<file path="src/rtl/wb_arbiter2.sv">
// wb_arbiter2: two-master / one-slave Wishbone arbiter.
// Master 0 is the debug engine, master 1 is the CPU. Ownership is held for a
// whole Wishbone cycle (cyc). Ties are resolved round-robin unless
// FIXED_PRIO makes master 0 win every tie. Grants are registered, so a new
// request is seen on the slave side one clock after it is raised. Handing
// the bus from one master to the other costs one dead cycle.
module wb_arbiter2 #(
    parameter int DATA_WIDTH = 16,
    parameter int ADDR_WIDTH = 32,
    parameter int FIXED_PRIO = 0
) (
    input  logic                    clk_i,
    input  logic                    rst_i,
    input  logic [DATA_WIDTH-1:0]   m0_dat_i,
    input  logic [ADDR_WIDTH-1:0]   m0_adr_i,
    input  logic [DATA_WIDTH/8-1:0] m0_sel_i,
    input  logic                    m0_we_i,
    input  logic                    m0_cyc_i,
    input  logic                    m0_stb_i,
    output logic                    m0_ack_o,
    input  logic [DATA_WIDTH-1:0]   m1_dat_i,
    input  logic [ADDR_WIDTH-1:0]   m1_adr_i,
    input  logic [DATA_WIDTH/8-1:0] m1_sel_i,
    input  logic                    m1_we_i,
    input  logic                    m1_cyc_i,
    input  logic                    m1_stb_i,
    output logic                    m1_ack_o,
    output logic [DATA_WIDTH-1:0]   m_dat_o,
    output logic [DATA_WIDTH-1:0]   s_dat_o,
    input  logic [DATA_WIDTH-1:0]   s_dat_i,
    output logic [ADDR_WIDTH-1:0]   s_adr_o,
    output logic [DATA_WIDTH/8-1:0] s_sel_o,
    output logic                    s_we_o,
    output logic                    s_cyc_o,
    output logic                    s_stb_o,
    input  logic                    s_ack_i,
    output logic [1:0]              gnt_o
);

    localparam int SEL_WIDTH = DATA_WIDTH / 8;

    typedef enum logic [1:0] {
        ST_IDLE = 2'b00,
        ST_G0   = 2'b01,
        ST_G1   = 2'b10
    } state_t;

    state_t      r_state;
    logic [1:0]  r_gnt;
    logic        r_last;     // 1'b0: m0 granted last, 1'b1: m1 granted last
    state_t      w_next;
    logic        w_tie_m0;   // on a tie in IDLE, does m0 win?

    // Decide who wins a simultaneous request from IDLE
    always_comb begin
        w_tie_m0 = 1'b0;
        if (FIXED_PRIO != 0) begin
            w_tie_m0 = 1'b1;
        end else begin
            w_tie_m0 = r_last;   // m1 went last, so m0 gets it now
        end
    end

    // Next-state logic: owner keeps the bus while its cyc is high
    always_comb begin
        w_next = ST_IDLE;
        case (r_state)
            ST_IDLE: begin
                if (m0_cyc_i && m1_cyc_i) begin
                    w_next = w_tie_m0 ? ST_G0 : ST_G1;
                end else if (m0_cyc_i) begin
                    w_next = ST_G0;
                end else if (m1_cyc_i) begin
                    w_next = ST_G1;
                end else begin
                    w_next = ST_IDLE;
                end
            end
            ST_G0: begin
                if (m0_cyc_i) begin
                    w_next = ST_G0;
                end else if (m1_cyc_i) begin
                    w_next = ST_G1;
                end else begin
                    w_next = ST_IDLE;
                end
            end
            ST_G1: begin
                if (m1_cyc_i) begin
                    w_next = ST_G1;
                end else if (m0_cyc_i) begin
                    w_next = ST_G0;
                end else begin
                    w_next = ST_IDLE;
                end
            end
            default: begin
                w_next = ST_IDLE;
            end
        endcase
    end

    // Arbiter FSM: state, registered grant and last-granted master
    always_ff @(posedge clk_i or negedge rst_i) begin
        if (!rst_i) begin
            r_state <= ST_IDLE;
            r_gnt   <= 2'b00;
            r_last  <= 1'b1;
        end else begin
            r_state <= w_next;
            case (w_next)
                ST_G0: begin
                    r_gnt  <= 2'b01;
                    r_last <= 1'b0;
                end
                ST_G1: begin
                    r_gnt  <= 2'b10;
                    r_last <= 1'b1;
                end
                default: begin
                    r_gnt  <= 2'b00;
                    r_last <= r_last;
                end
            endcase
        end
    end

    assign gnt_o   = r_gnt;
    assign m_dat_o = s_dat_i;

    // Slave-side mux: forward the granted master, drive zeros when idle
    always_comb begin
        s_cyc_o = 1'b0;
        s_stb_o = 1'b0;
        s_we_o  = 1'b0;
        s_adr_o = {ADDR_WIDTH{1'b0}};
        s_sel_o = {SEL_WIDTH{1'b0}};
        s_dat_o = {DATA_WIDTH{1'b0}};
        case (r_gnt)
            2'b01: begin
                s_cyc_o = m0_cyc_i;
                s_stb_o = m0_stb_i & m0_cyc_i;
                s_we_o  = m0_we_i;
                s_adr_o = m0_adr_i;
                s_sel_o = m0_sel_i;
                s_dat_o = m0_dat_i;
            end
            2'b10: begin
                s_cyc_o = m1_cyc_i;
                s_stb_o = m1_stb_i & m1_cyc_i;
                s_we_o  = m1_we_i;
                s_adr_o = m1_adr_i;
                s_sel_o = m1_sel_i;
                s_dat_o = m1_dat_i;
            end
            default: begin
                s_cyc_o = 1'b0;
            end
        endcase
    end

    // Ack routing: only the owner with cyc still high sees the slave ack
    always_comb begin
        m0_ack_o = s_ack_i & r_gnt[0] & m0_cyc_i;
        m1_ack_o = s_ack_i & r_gnt[1] & m1_cyc_i;
    end

endmodule

</file>
<file path="config.mk">
export PLATFORM = ihp-sg13g2
export DESIGN_NAME = wb_arbiter2
export DESIGN_NICKNAME = d
export VERILOG_FILES = /design/src/rtl/wb_arbiter2.sv
export SDC_FILE = /design/constraint.sdc
export NUM_CORES = 1
export LEC_CHECK = 0
export ABC_AREA = 1
export BUFFER_PORTS_ARGS = -buffer_cell sg13g2_buf_2
export CAP_MARGIN = 20
export CORE_MARGIN = 30
export CORE_UTILIZATION = 28
export DETAILED_ROUTE_END_ITERATION = 16
export GPL_TIMING_DRIVEN = 1
export PLACE_DENSITY = 0.78
export RECOVER_POWER = 100
export SYNTH_ARGS = -nofsm -noshare
export SYNTH_HDL_FRONTEND = slang
export SYNTH_SLANG_ARGS = --single-unit
</file>
<file path="constraint.sdc">
create_clock -name clk_i -period 0.8 [get_ports clk_i]
set_input_delay 0.12 -clock clk_i [delete_from_list [all_inputs] [get_ports clk_i]]
set_output_delay 0.12 -clock clk_i [all_outputs]
set_load 0.01 [all_outputs]
</file>
# Word-level counts from Yosys, hierarchy flattened
# Index checks and enable logic that the tools add are counted.
[word_totals]
inputBits = 125
ff_bits = 5
output_inout_bits = 73
[op_classes]
n_eq_ne = 6
bitwise = 6
mux = 15
reduce_logical = 3
[ops]
columns = ["op", "count"]
rows = [
  ["case mux 32 bit (2 select lines)", 1],
  ["case mux 16 bit (2 select lines)", 1],
  ["two-way mux 2 bit", 5],
  ["case mux 1 bit (2 select lines)", 4],
  ["case mux 2 bit (2 select lines)", 2],
  ["bitwise AND 1 bit", 6],
  ["== test 2 x 1 -> 1 bit, second input constant", 3],
  ["== test 2 bit, second input constant", 3],
  ["case mux 2 bit (3 select lines)", 1],
  ["zero test 2 bit", 1],
  ["nonzero test 2 bit", 1],
  ["logical AND 1 bit", 1],
  ["two-way mux 1 bit", 1],
]

# Longest topological paths before layout
# Gate-level depths: netlist of the first run.
[logic_depth]
depth_word = 6
ltp_mapped = 7
mapped_depth_nobuf = 7

# Worst setup path after synthesis of the first run
# No wires, ideal clock.
[synth_timing]
path_type = "flip-flop to output port"
startpoint = "reg r_gnt[0] (netlist: gnt_o[0])"
endpoint = "out s_adr_o[0]"
n_path_buf = 1
setup_slack_ns = 0.032
required_ns = 0.680
stages_incl_launch_ff = 6
t_arrival_ns = 0.648
cell_sequence = "dfrbpq_1 > inv_4 > nor2_2 > inv_4 > buf_8 > o21ai_1"
[synth_via]
elab_chain_len = 2
[synth_lines]
columns = ["element", "line_no", "rtl"]
rows = [
  ["from (decl)", "49", "logic [1:0] r_gnt;"],
  ["from (signal assigned)", "107", "r_gnt <= 2'b00;"],
  ["from (signal assigned)", "113", "r_gnt <= 2'b01;"],
  ["from (signal assigned)", "117", "r_gnt <= 2'b10;"],
  ["== test 2 bit or == test 2 x 1 -> 1 bit (tied branches)", "139", "case (r_gnt)"],
  ["case mux 32 bit (2 select lines) *", "139", ""],
  ["to (decl)", "31", "output logic [ADDR_WIDTH-1:0] s_adr_o,"],
]
# Every way passes the cells marked *; elsewhere a longest branch is shown, timed or not.

# Worst setup path in the final report of the first run
[layout_timing]
startpoint = "reg r_gnt[1] (netlist: gnt_o[1])"
endpoint = "out s_dat_o[15]"
[layout_via]
elab_chain_len = 2
[layout_lines]
columns = ["element", "line_no", "rtl"]
rows = [
  ["== test 2 bit or == test 2 x 1 -> 1 bit (tied branches)", "139", ""],
  ["case mux 16 bit (2 select lines) *", "139", ""],
  ["to (decl)", "29", "output logic [DATA_WIDTH-1:0] s_dat_o,"],
]
# Marked as above.

==> flow_metrics.env, run 1 <==
export IMPL_run_status="finished with violations"
export IMPL_failed_checks="negative setup slack"
export IMPL_critical_path_reg2reg_endpoint="r_last$_DFFE_PN1P_"
export IMPL_cpLargestDelayFamily="buffers and inverters"
export IMPL_fin_nets=516
export IMPL_fanout_violations=0
export IMPL_layout_cells_non_filler=390
export IMPL_synth_cells=215
export IMPL_clkTransAtPathRegs_ps=30
export IMPL_clock_tree_htree_level_count=1
export IMPL_finalHoldViolations=0
export IMPL_floorplan_die_area_um2=20200
export IMPL_path_buf_inv=4
export IMPL_worstRegToRegCells=6
export IMPL_worstSkewPairLatency_ps=150
export IMPL_initialDrtViolationCount=97
export IMPL_final_min_period_over_clock_period_pct=129
export IMPL_netlist_cell_type_count=13
export IMPL_critPathKind="reg -> out"
export IMPL_clock_fmax_ghz=0.967
export IMPL_synth_most_common_cell="sg13g2_inv_1"
export IMPL_detail_route_drc_violations=0
export IMPL_residual_overflow_from_global_routing=0
export IMPL_routed_wirelength_mm=10.4
export IMPL_die_h_um=142
export IMPL_syn_cell_area_um2=1890
export IMPL_clk_root_buffer_cell="sg13g2_buf_4"
export IMPL_crit_path_top_delay_cell="sg13g2_dfrbpq_2"
export IMPL_critical_path_max_fanout=8
export IMPL_fillerInstances=387
export IMPL_worstReg2RegStart="gnt_o[0]$_DFF_PN0_"
export IMPL_initial_cell_density_of_the_core_pct=29.2
export IMPL_post_syn_area_per_cell_um2=8.79
export IMPL_path_common_cell="sg13g2_buf_2"
export IMPL_required_ps=680
export IMPL_grt_usage_pct=6.35
export IMPL_clock_tree_buffer_depth=2
export IMPL_netlist_top_cells_count="sg13g2_inv_1 (58), sg13g2_nand2_1 (57), sg13g2_o21ai_1 (54), sg13g2_buf_1 (16), sg13g2_buf_8 (11)"
export IMPL_synth_top_cells_by_area="sg13g2_o21ai_1 (26%), sg13g2_nand2_1 (22%), sg13g2_inv_1 (17%), sg13g2_buf_8 (14%), sg13g2_dfrbpq_1 (7.8%)"
export IMPL_area_growth_pct=96.4
export IMPL_cts_sinks=3
export IMPL_fraction_of_final_layout_cells_with_drive_strength_greater_than_1_pct=52.8
export IMPL_detailed_place_hpwl_mm=9.48
export IMPL_place_detailed_instances=382
export IMPL_setup_tns_ps=-10540
export IMPL_utilization_pct=57.3
export IMPL_final_min_clock_period_ps=1030
export IMPL_grt_pass1_vias=1679
export IMPL_path_depth=7
export IMPL_placementRows=21
export IMPL_core_area_um2=6480
export IMPL_synth_net_count=340
export IMPL_cap_viol_max_count=0
export IMPL_diodes=0
export IMPL_relative_slew_slack_pct=96.2
export IMPL_crit_path_start_kind="flip-flop"
export IMPL_hold_class="in -> async"
export IMPL_ys_ff_latch=3
export IMPL_drt_vias_per_instance=4.55
export IMPL_cpPeakStageDelay_ps=210
export IMPL_grt_setup_unrepaired="yes"
export IMPL_worst_reg_to_reg_setup_slack_ps=40
export IMPL_cp_end_kind="output port"
export IMPL_cts_buffers_inserted=3
export IMPL_synthesis_yosys_warnings=1
export IMPL_pwr_cell_area_nw_per_um2=499
export IMPL_worstSetupEndpoint="s_dat_o[15]"
export IMPL_drt_first_pass_iters=4
export IMPL_io_pins=198
export IMPL_crit_arrival_ps=910
export IMPL_buffer_ports_inserted=165
export IMPL_postSynth_topFlopCell="sg13g2_dfrbpq_1"
export IMPL_grt_max_degree=9
export IMPL_vias=1775
export IMPL_globalplace_congestion=0.591
export IMPL_ir_drop_uv=7120
export IMPL_tap_cell_count=0
export IMPL_grt_antenna_before_repair=0
export IMPL_route_antenna_remaining_nets=0
export IMPL_cts_tree="done"
export IMPL_seq_area_frac_synth_pct=7.77
export IMPL_yosysTopAreaCell="sg13g2_o21ai_1"
export IMPL_startpoint="gnt_o[1]$_DFF_PN0_"
export IMPL_drt_wl_cell_um=26.6
export IMPL_path_cells="inv_4 > nor2_2 > buf_2 > buf_8 > nand2_1 > o21ai_1 > buf_2"
export IMPL_skew_ps=0.907
export IMPL_fin_ws_ps=-235
export IMPL_max_slew_worst_pin_slew_ps=96.0
export IMPL_timing_final_max_slew_violations=0
export IMPL_leakage_nw=207
export IMPL_synth_top_cell_area_share_pct=25.9
export IMPL_wire_length_of_the_first_global_routing_pass_mm=13.3
export IMPL_setup_viol=53
export IMPL_die_w_um=142
[worst register-to-register path, stage delays in order, from the launching register on]
cell and delay [ps]:
sg13g2_dfrbpq_2 210, sg13g2_buf_1 100, sg13g2_nand2_1 70, sg13g2_nor2b_1 80, sg13g2_nor2_1 90, sg13g2_nand2_1 70
sg13g2_inv_1 30
[cell usage in the layout (no fill, tap or decap), drive strengths merged]
master | netlist | final
buf | 27 | 201
dfrbpq | 3 | 3
inv | 61 | 62
nand2 | 58 | 58
nand3 | 3 | 3
nor2 | 6 | 6
nor2b | 1 | 1
nor3 | 2 | 2
o21ai | 54 | 54
[where the power goes]
group / internal [W] / switching [W]
sequential: 0.000241 / 0.0000170
combinational: 0.000767 / 0.000640
clock: 0.000140 / 0.0000462
total: 0.00115 / 0.000703
[worst min-delay path by stage]
stage,end,slack (ps),cells after the start
floorplan,gnt_o[0]$_DFF_PN0_,220,0
global placement,m_dat_o[14],240,0
detailed placement,m_dat_o[14],240,0
CTS,gnt_o[1]$_DFF_PN0_,150,1
global route,gnt_o[1]$_DFF_PN0_,190,1
finish,gnt_o[1]$_DFF_PN0_,190,1
[state kept, by name (all words and copies together), names as in the netlist]
signal and cells:
gnt_o 2, r_last 1
[repair_timing]
item	CTS	global route
resized for setup	19	11
hold buffers	0	0
pin swaps	5	8
setup endpoints to repair	56	56
setup buffers	6	1
[area by class of cell]
type | count | area, um^2 | area share (%)
clock inverter | 1 | 5.44 | 0.147
clock buffer | 3 | 43.5 | 1.17
sequential | 3 | 151 | 4.06
multi-input combinational | 124 | 1050 | 28.3
inverter | 61 | 348 | 9.38
timing repair buffer | 198 | 2110 | 56.9
[metrics by stage]
stage,worst slack [ps],total power [W],instance area (um^2),hold WS [ps]
detailed placement,-101,0.00151,3420,240
floorplan,31.7,0.000875,1890,217
finish,-235,0.00185,3710,187
global route,-298,0.00198,3710,190
global placement,-95.1,0.00149,3420,240
CTS,-231,0.00181,3650,154
[per-layer routing]
layer	vias to the layer above	share of wire (%)	routed length [um]	global-route usage, %
Metal1	973	-	-	-
Metal2	778	62	6440	17.7
Metal3	24	37	3880	8.71
Metal4	0	0.58	60	0.0684
Metal5	-	0	0	0
[logic make-up (layout without fill, tap and decap cells)]
group / after synthesis / count (layout) / share of synthesized area (%)
buffers and inverters: 88 / 263 / 38.3
and+or+nand+nor: 70 / 70 / 28.0
AOI/OAI and AO/OA: 54 / 54 / 25.9
DFF: 3 / 3 / 7.77
Power figures use the tool's default switching activity.
==> run 2, diff against run 1 <==
--- a/config.mk
+++ b/config.mk
@@ -5,14 +5,14 @@
 export SDC_FILE = /design/constraint.sdc
 export NUM_CORES = 1
 export LEC_CHECK = 0
-export ABC_AREA = 1
+export ABC_AREA = 0
 export BUFFER_PORTS_ARGS = -buffer_cell sg13g2_buf_2
 export CAP_MARGIN = 20
 export CORE_MARGIN = 30
-export CORE_UTILIZATION = 28
+export CORE_UTILIZATION = 27
 export DETAILED_ROUTE_END_ITERATION = 16
 export GPL_TIMING_DRIVEN = 1
-export PLACE_DENSITY = 0.78
+export PLACE_DENSITY = 0.8
 export RECOVER_POWER = 100
 export SYNTH_ARGS = -nofsm -noshare
 export SYNTH_HDL_FRONTEND = slang
==> flow_metrics.env, run 2 <==
export IMPL_run_status="finished with violations"
export IMPL_failed_checks="negative setup slack"
export IMPL_grt_usage_pct=6.46
export IMPL_initialDrtViolationCount=74
export IMPL_comb_power_share_pct=77.3
export IMPL_initial_cell_density_of_the_core_pct=28.5
export IMPL_busiest_layer="Metal2"
export IMPL_layout_cells_non_filler=329
export IMPL_sequential_power_share_pct=13.0
export IMPL_synth_top_cells_by_area="sg13g2_a22oi_1 (33%), sg13g2_inv_1 (18%), sg13g2_buf_16 (13%), sg13g2_buf_8 (9.7%), sg13g2_dfrbpq_1 (8.6%)"
export IMPL_yosysTopAreaCell="sg13g2_a22oi_1"
export IMPL_routed_wirelength_mm=10.0
export IMPL_grt_pass1_vias=1520
export IMPL_ir_drop_uv=8870
export IMPL_setup_viol=55
export IMPL_whs_path_depth=2
export IMPL_synthesis_yosys_warnings=1
export IMPL_worst_reg_to_reg_setup_slack_ps=60
export IMPL_postSynth_topFlopCell="sg13g2_dfrbpq_1"
export IMPL_timing_final_max_slew_violations=0
export IMPL_drt_wl_cell_um=30.5
export IMPL_cpPeakStageDelay_ps=190
export IMPL_largest_register_ffs=2
export IMPL_io_pins=198
export IMPL_synth_cells=157
export IMPL_fanout_violations=0
export IMPL_critical_path_reg2reg_endpoint="r_last$_DFFE_PN1P_"
export IMPL_finalHoldViolations=0
export IMPL_power_net_switching_w=0.000720
export IMPL_grt_antenna_before_repair=0
export IMPL_wire_length_of_the_first_global_routing_pass_mm=13.2
export IMPL_hold_slack_ps=155
export IMPL_synth_top_cell_area_share_pct=33.1
export IMPL_worstSkewPairLatency_ps=150
export IMPL_clock_fmax_ghz=0.997
export IMPL_layout_cells_most_common="sg13g2_buf_2"
export IMPL_critPathKind="reg -> out"
export IMPL_cap_viol_max_count=0
export IMPL_post_cts_hold_buffer_count=0
export IMPL_grt_metal4_use_pct=0.0697
export IMPL_residual_overflow_from_global_routing=0
export IMPL_share_clk_of_total_power_pct=9.7
export IMPL_place_detailed_instances=320
export IMPL_fin_ws_ps=-203
export IMPL_seq_area_frac_synth_pct=8.63
export IMPL_clk_root_buffer_cell="sg13g2_buf_4"
export IMPL_vias=1575
export IMPL_tap_cell_count=0
export IMPL_synth_net_count=282
export IMPL_placementRows=20
export IMPL_clock_tree_htree_level_count=1
export IMPL_pwr_cell_area_nw_per_um2=579
export IMPL_leakage_nw=193
export IMPL_drt_vias_per_instance=4.79
export IMPL_fraction_of_final_layout_cells_with_drive_strength_greater_than_1_pct=59.3
export IMPL_crit_arrival_ps=880
export IMPL_required_ps=680
export IMPL_cts_sinks=3
export IMPL_globalplace_congestion=0.614
export IMPL_netlist_top_cells_count="sg13g2_inv_1 (55), sg13g2_a22oi_1 (52), sg13g2_buf_1 (16), sg13g2_buf_8 (7), sg13g2_buf_16 (5)"
export IMPL_ys_ff_latch=3
export IMPL_global_route_usage_metal3_pct=9.79
export IMPL_floorplan_die_area_um2=19500
export IMPL_relative_slew_slack_pct=95.0
export IMPL_skew_ps=1.92
export IMPL_clkTransAtPathRegs_ps=30
export IMPL_die_h_um=139
export IMPL_route_antenna_remaining_nets=0
export IMPL_path_cells="nor2b_2 > buf_8 > buf_2 > a22oi_1 > inv_1 > buf_2"
export IMPL_critical_path_max_fanout=8
export IMPL_use_metal2_pct=16.8
export IMPL_post_syn_area_per_cell_um2=10.9
export IMPL_min_delay_worst_endpoint="gnt_o[1]$_DFF_PN0_"
export IMPL_cts_tree="done"
export IMPL_mostFrequentLayoutCells="sg13g2_buf_2 (166), sg13g2_inv_1 (56), sg13g2_a22oi_1 (52)"
export IMPL_clock_tree_buffer_depth=2
export IMPL_grt_setup_unrepaired="yes"
export IMPL_buffer_ports_inserted=165
export IMPL_diodes=0
export IMPL_drt_first_pass_iters=4
export IMPL_synth_most_common_cell="sg13g2_inv_1"
export IMPL_hold_class="in -> reg"
export IMPL_worstReg2RegStart="gnt_o[0]$_DFF_PN0_"
export IMPL_cts_buffers_inserted=3
export IMPL_die_w_um=139
export IMPL_path_common_cell="sg13g2_buf_2"
export IMPL_area_growth_pct=102
export IMPL_core_area_um2=5990
export IMPL_hold_start="m1_cyc_i"
export IMPL_max_slew_worst_pin_slew_ps=125
export IMPL_crit_path_top_delay_cell="sg13g2_dfrbpq_2"
export IMPL_fin_nets=455
export IMPL_final_min_period_over_clock_period_pct=125
export IMPL_sw_frac_of_total_pct=36.1
export IMPL_netlist_cell_type_count=18
export IMPL_internal_power_w=0.00127
export IMPL_final_min_clock_period_ps=1000
export IMPL_worstRegToRegCells=5
export IMPL_detailed_place_hpwl_mm=9.20
export IMPL_grt_max_degree=9
export IMPL_detail_route_drc_violations=0
export IMPL_fillerInstances=372
export IMPL_syn_cell_area_um2=1710
export IMPL_yosys_stat_chipArea_um2=1700
export IMPL_cp_end_kind="output port"
export IMPL_crit_path_start_kind="flip-flop"
run 2: cell types whose count changed after synthesis, sizes merged, moves of 2 or more:
cell    previous run  this run
nand2b             0         2
nor2               6         1
and3               0         2
nor2b              1         3
nor3               2         0
nand2             58         1
o21ai             54         4
a22oi              0        52
inv               61        55
run 2: worst max path at each step:
stage	startpoint	endpoint	slack, ps	depth (start not counted)
6_report	gnt_o[0]$_DFF_PN0_	s_adr_o[24]	-200	6
3_5_place_dp	gnt_o[0]$_DFF_PN0_	s_adr_o[6]	-80	6
5_1_grt	gnt_o[0]$_DFF_PN0_	s_dat_o[9]	-270	6
3_3_place_gp	gnt_o[0]$_DFF_PN0_	s_adr_o[29]	-60	6
4_1_cts	gnt_o[0]$_DFF_PN0_	s_adr_o[24]	-210	6
2_1_floorplan	gnt_o[0]$_DFF_PN0_	s_adr_o[0]	30	5
run 2: power groups by stage:
stage | Combinational (W) | Sequential [W] | Clock [W]
detailed placement | 0.00134 | 0.000260 | 0
floorplan | 0.000758 | 0.000270 | 0
global route | 0.00166 | 0.000262 | 0.000207
global placement | 0.00132 | 0.000258 | 0
finish | 0.00154 | 0.000259 | 0.000193
CTS | 0.00149 | 0.000259 | 0.000194
run 2: layer usage:
layer	part of all wire (%)	vias to the layer above	wire length (um)
Metal4	0.66	0	66
Metal1	-	855	-
Metal5	0	-	0
Metal2	57	698	5700
Metal3	43	22	4280
run 2: cell type report:
cell class | count | area, um^2 | share of cell area, %
inverters | 55 | 299 | 8.70
repair buffers | 196 | 2190 | 63.7
clock inverters | 1 | 5.44 | 0.158
flip-flops and latches | 3 | 151 | 4.38
multi-input cells | 71 | 751 | 21.8
clock buffers | 3 | 43.5 | 1.27
run 2: cell families (layout without fill, tap and decap cells):
| family | after synthesis | count (layout) | synth area share (%) |
|---|---|---|---|
| flip-flops | 3 | 3 | 8.63 |
| AO/OA/AOI/OAI | 57 | 57 | 35.8 |
| AND/OR/NAND/NOR | 14 | 14 | 8.20 |
| buffers and inverters | 83 | 255 | 47.4 |
run 2: timing repair:
| item | in CTS | in global routing |
|---|---|---|
| setup buffers | 2 | 3 |
| pin swaps | 32 | 6 |
| gates resized for setup | 15 | 5 |
| endpoints found under the setup margin | 55 | 56 |
run 2: through the flow:
step                      setup slack (ps)  TNS (ps)  power (W)  instance area, um^2  utilization (%)
final                                 -203     -9670    0.00199                 3440             57.5
after global routing                  -268    -12820    0.00213                 3440             57.5
after CTS                             -211    -10280    0.00194                 3340             55.8
after detailed placement             -77.8     -1780    0.00160                 3100             51.8
after global placement               -59.8     -1420    0.00158                 3100             51.8
after floorplan                       25.3         0    0.00103                 1710                -
run 2: critical path, delay by kind of cell (launching register included):
family / cells / cell delay (ps)
AO/OA/AOI/OAI: 1 / 60
AND/OR/NAND/NOR: 1 / 140
buffers and inverters: 4 / 340
flip-flops: 1 / 190
==> run 3, diff against run 2 <==
--- a/config.mk
+++ b/config.mk
@@ -8,12 +8,16 @@
 export ABC_AREA = 0
 export BUFFER_PORTS_ARGS = -buffer_cell sg13g2_buf_2
 export CAP_MARGIN = 20
+export CELL_PAD_IN_SITES_DETAIL_PLACEMENT = 0
+export CELL_PAD_IN_SITES_GLOBAL_PLACEMENT = 1
+export CORE_ASPECT_RATIO = 0.5
 export CORE_MARGIN = 30
-export CORE_UTILIZATION = 27
+export CORE_UTILIZATION = 15
 export DETAILED_ROUTE_END_ITERATION = 16
 export GPL_TIMING_DRIVEN = 1
-export PLACE_DENSITY = 0.8
+export PLACE_DENSITY_LB_ADDON = 0.1
 export RECOVER_POWER = 100
+export SKIP_CTS_REPAIR_TIMING = 1
 export SYNTH_ARGS = -nofsm -noshare
 export SYNTH_HDL_FRONTEND = slang
 export SYNTH_SLANG_ARGS = --single-unit
==> flow_metrics.env, run 3 (synthesis gave the netlist of run 2 again) <==
export IMPL_run_status="finished with violations"
export IMPL_failed_checks="negative setup slack"
export IMPL_path_buf_inv=4
export IMPL_clock_tree_htree_level_count=1
export IMPL_cpLargestDelayFamily="buffers and inverters"
export IMPL_max_slew_worst_pin_slew_ps=132
export IMPL_cts_sinks=3
export IMPL_finalHoldViolations=0
export IMPL_leakage_nw=491
export IMPL_cap_viol_max_count=0
export IMPL_internal_power_w=0.00134
export IMPL_final_min_clock_period_ps=992
export IMPL_grt_pass1_vias=1446
export IMPL_cp_end_kind="output port"
export IMPL_sequential_power_share_pct=12.4
export IMPL_routed_wirelength_mm=10.4
export IMPL_path_cells="nor2b_2 > buf_8 > buf_8 > a22oi_1 > inv_1 > buf_2"
export IMPL_clk_root_buffer_cell="sg13g2_buf_8"
export IMPL_crit_path_top_delay_cell="sg13g2_dfrbpq_2"
export IMPL_cts_buffers_inserted=3
export IMPL_layout_cells_non_filler=327
export IMPL_grt_setup_unrepaired="yes"
export IMPL_worstSkewPairLatency_ps=120
export IMPL_drt_first_pass_iters=4
export IMPL_drt_wl_cell_um=31.9
export IMPL_core_area_um2=10800
export IMPL_path_common_cell="sg13g2_buf_8"
export IMPL_route_antenna_remaining_nets=0
export IMPL_tap_cell_count=0
export IMPL_fin_ws_ps=-192
export IMPL_hold_class="in -> reg"
export IMPL_vias=1484
export IMPL_ir_drop_uv=3520
export IMPL_residual_overflow_from_global_routing=0
export IMPL_buffer_ports_inserted=165
export IMPL_clkTransAtPathRegs_ps=20
export IMPL_timing_final_max_slew_violations=0
export IMPL_sw_frac_of_total_pct=35.0
export IMPL_critPathKind="reg -> out"
export IMPL_io_pins=198
export IMPL_area_growth_pct=96.6
export IMPL_wire_length_of_the_first_global_routing_pass_mm=12.9
export IMPL_detailed_place_hpwl_mm=9.57
export IMPL_cts_tree="done"
export IMPL_critical_path_max_fanout=8
export IMPL_initial_cell_density_of_the_core_pct=15.8
export IMPL_diodes=0
export IMPL_share_clk_of_total_power_pct=16.8
export IMPL_mostFrequentLayoutCells="sg13g2_buf_2 (167), sg13g2_inv_1 (56), sg13g2_a22oi_1 (52)"
export IMPL_crit_arrival_ps=870
export IMPL_fraction_of_final_layout_cells_with_drive_strength_greater_than_1_pct=58.4
export IMPL_hold_slack_ps=190
export IMPL_place_area_um2=3060
export IMPL_drt_vias_per_instance=4.54
export IMPL_relative_slew_slack_pct=94.7
export IMPL_floorplan_die_area_um2=28500
export IMPL_die_w_um=211
export IMPL_die_h_um=135
export IMPL_placementRows=19
export IMPL_final_min_period_over_clock_period_pct=124
export IMPL_power_net_switching_w=0.000722
export IMPL_crit_path_start_kind="flip-flop"
export IMPL_comb_power_share_pct=70.7
export IMPL_clock_fmax_ghz=1.01
export IMPL_fin_area_um2=3350
export IMPL_layout_cells_most_common="sg13g2_buf_2"
export IMPL_required_ps=680
export IMPL_skew_ps=0.413
export IMPL_pwr_cell_area_nw_per_um2=615
export IMPL_fin_nets=453
export IMPL_grt_usage_pct=4.35
export IMPL_cpPeakStageDelay_ps=180
export IMPL_place_detailed_instances=319
export IMPL_globalplace_congestion=0.578
export IMPL_detail_route_drc_violations=0
export IMPL_setup_tns_ps=-8210
export IMPL_setup_viol=53
export IMPL_initialDrtViolationCount=80
export IMPL_grt_antenna_before_repair=0
export IMPL_clock_tree_buffer_depth=2
export IMPL_grt_max_degree=9
export IMPL_fanout_violations=0
export IMPL_largest_register_ffs=2
[run 3: power by group through the flow]
stage	logic, W	registers [W]	clock network (W)
2_1_floorplan	0.000758	0.000270	0
3_3_place_gp	0.00132	0.000258	0
3_5_place_dp	0.00132	0.000258	0
4_1_cts	0.00133	0.000257	0.000355
5_1_grt	0.00158	0.000259	0.000365
6_report	0.00146	0.000256	0.000347
[run 3: layout make-up]
type | instances | area (um^2)
Clock buffer | 3 | 70.8
Inverter | 55 | 299
Sequential cell | 3 | 151
Timing Repair Buffer | 194 | 2080
Clock inverter | 1 | 5.44
Multi-Input combinational cell | 71 | 751
Fill cell | 773 | 7440
[run 3: metal layers]
layer | global-route usage (%) | vias to the layer above | routed length (um)
Metal1 | - | 847 | -
Metal5 | 0 | - | 0
Metal4 | 0.110 | 0 | 138
Metal2 | 12.7 | 615 | 6770
Metal3 | 5.58 | 22 | 3520
[run 3: path summary, 6_finish.rpt]
path,depth (start not counted),startpoint,slack (ps),to
hold / removal,2,m0_cyc_i,190,gnt_o[0]$_DFF_PN0_
max in group asynchronous,1,rst_i,550,gnt_o[0]$_DFF_PN0_
min in group asynchronous,1,rst_i,220,gnt_o[1]$_DFF_PN0_
setup reg to reg,5,gnt_o[0]$_DFF_PN0_,50,r_last$_DFFE_PN1P_
setup / recovery,6,gnt_o[0]$_DFF_PN0_,-190,s_dat_o[8]
hold reg to reg,2,r_last$_DFFE_PN1P_,340,r_last$_DFFE_PN1P_
[run 3: worst reg2reg max path, stage by stage (launching register included)]
cell,delay [ps]
sg13g2_dfrbpq_2,180
sg13g2_buf_1,140
sg13g2_inv_1,70
sg13g2_buf_1,90
sg13g2_a21oi_1,80
sg13g2_o21ai_1,60
[run 3: stage by stage]
step           power, W  util, %  setup slack (ps)
5_1_grt         0.00220     31.1              -273
3_3_place_gp    0.00157     28.4             -62.2
2_1_floorplan   0.00103        -              25.3
4_1_cts         0.00194     29.1              -222
3_5_place_dp    0.00158     28.4             -88.2
6_report        0.00206     31.1              -192
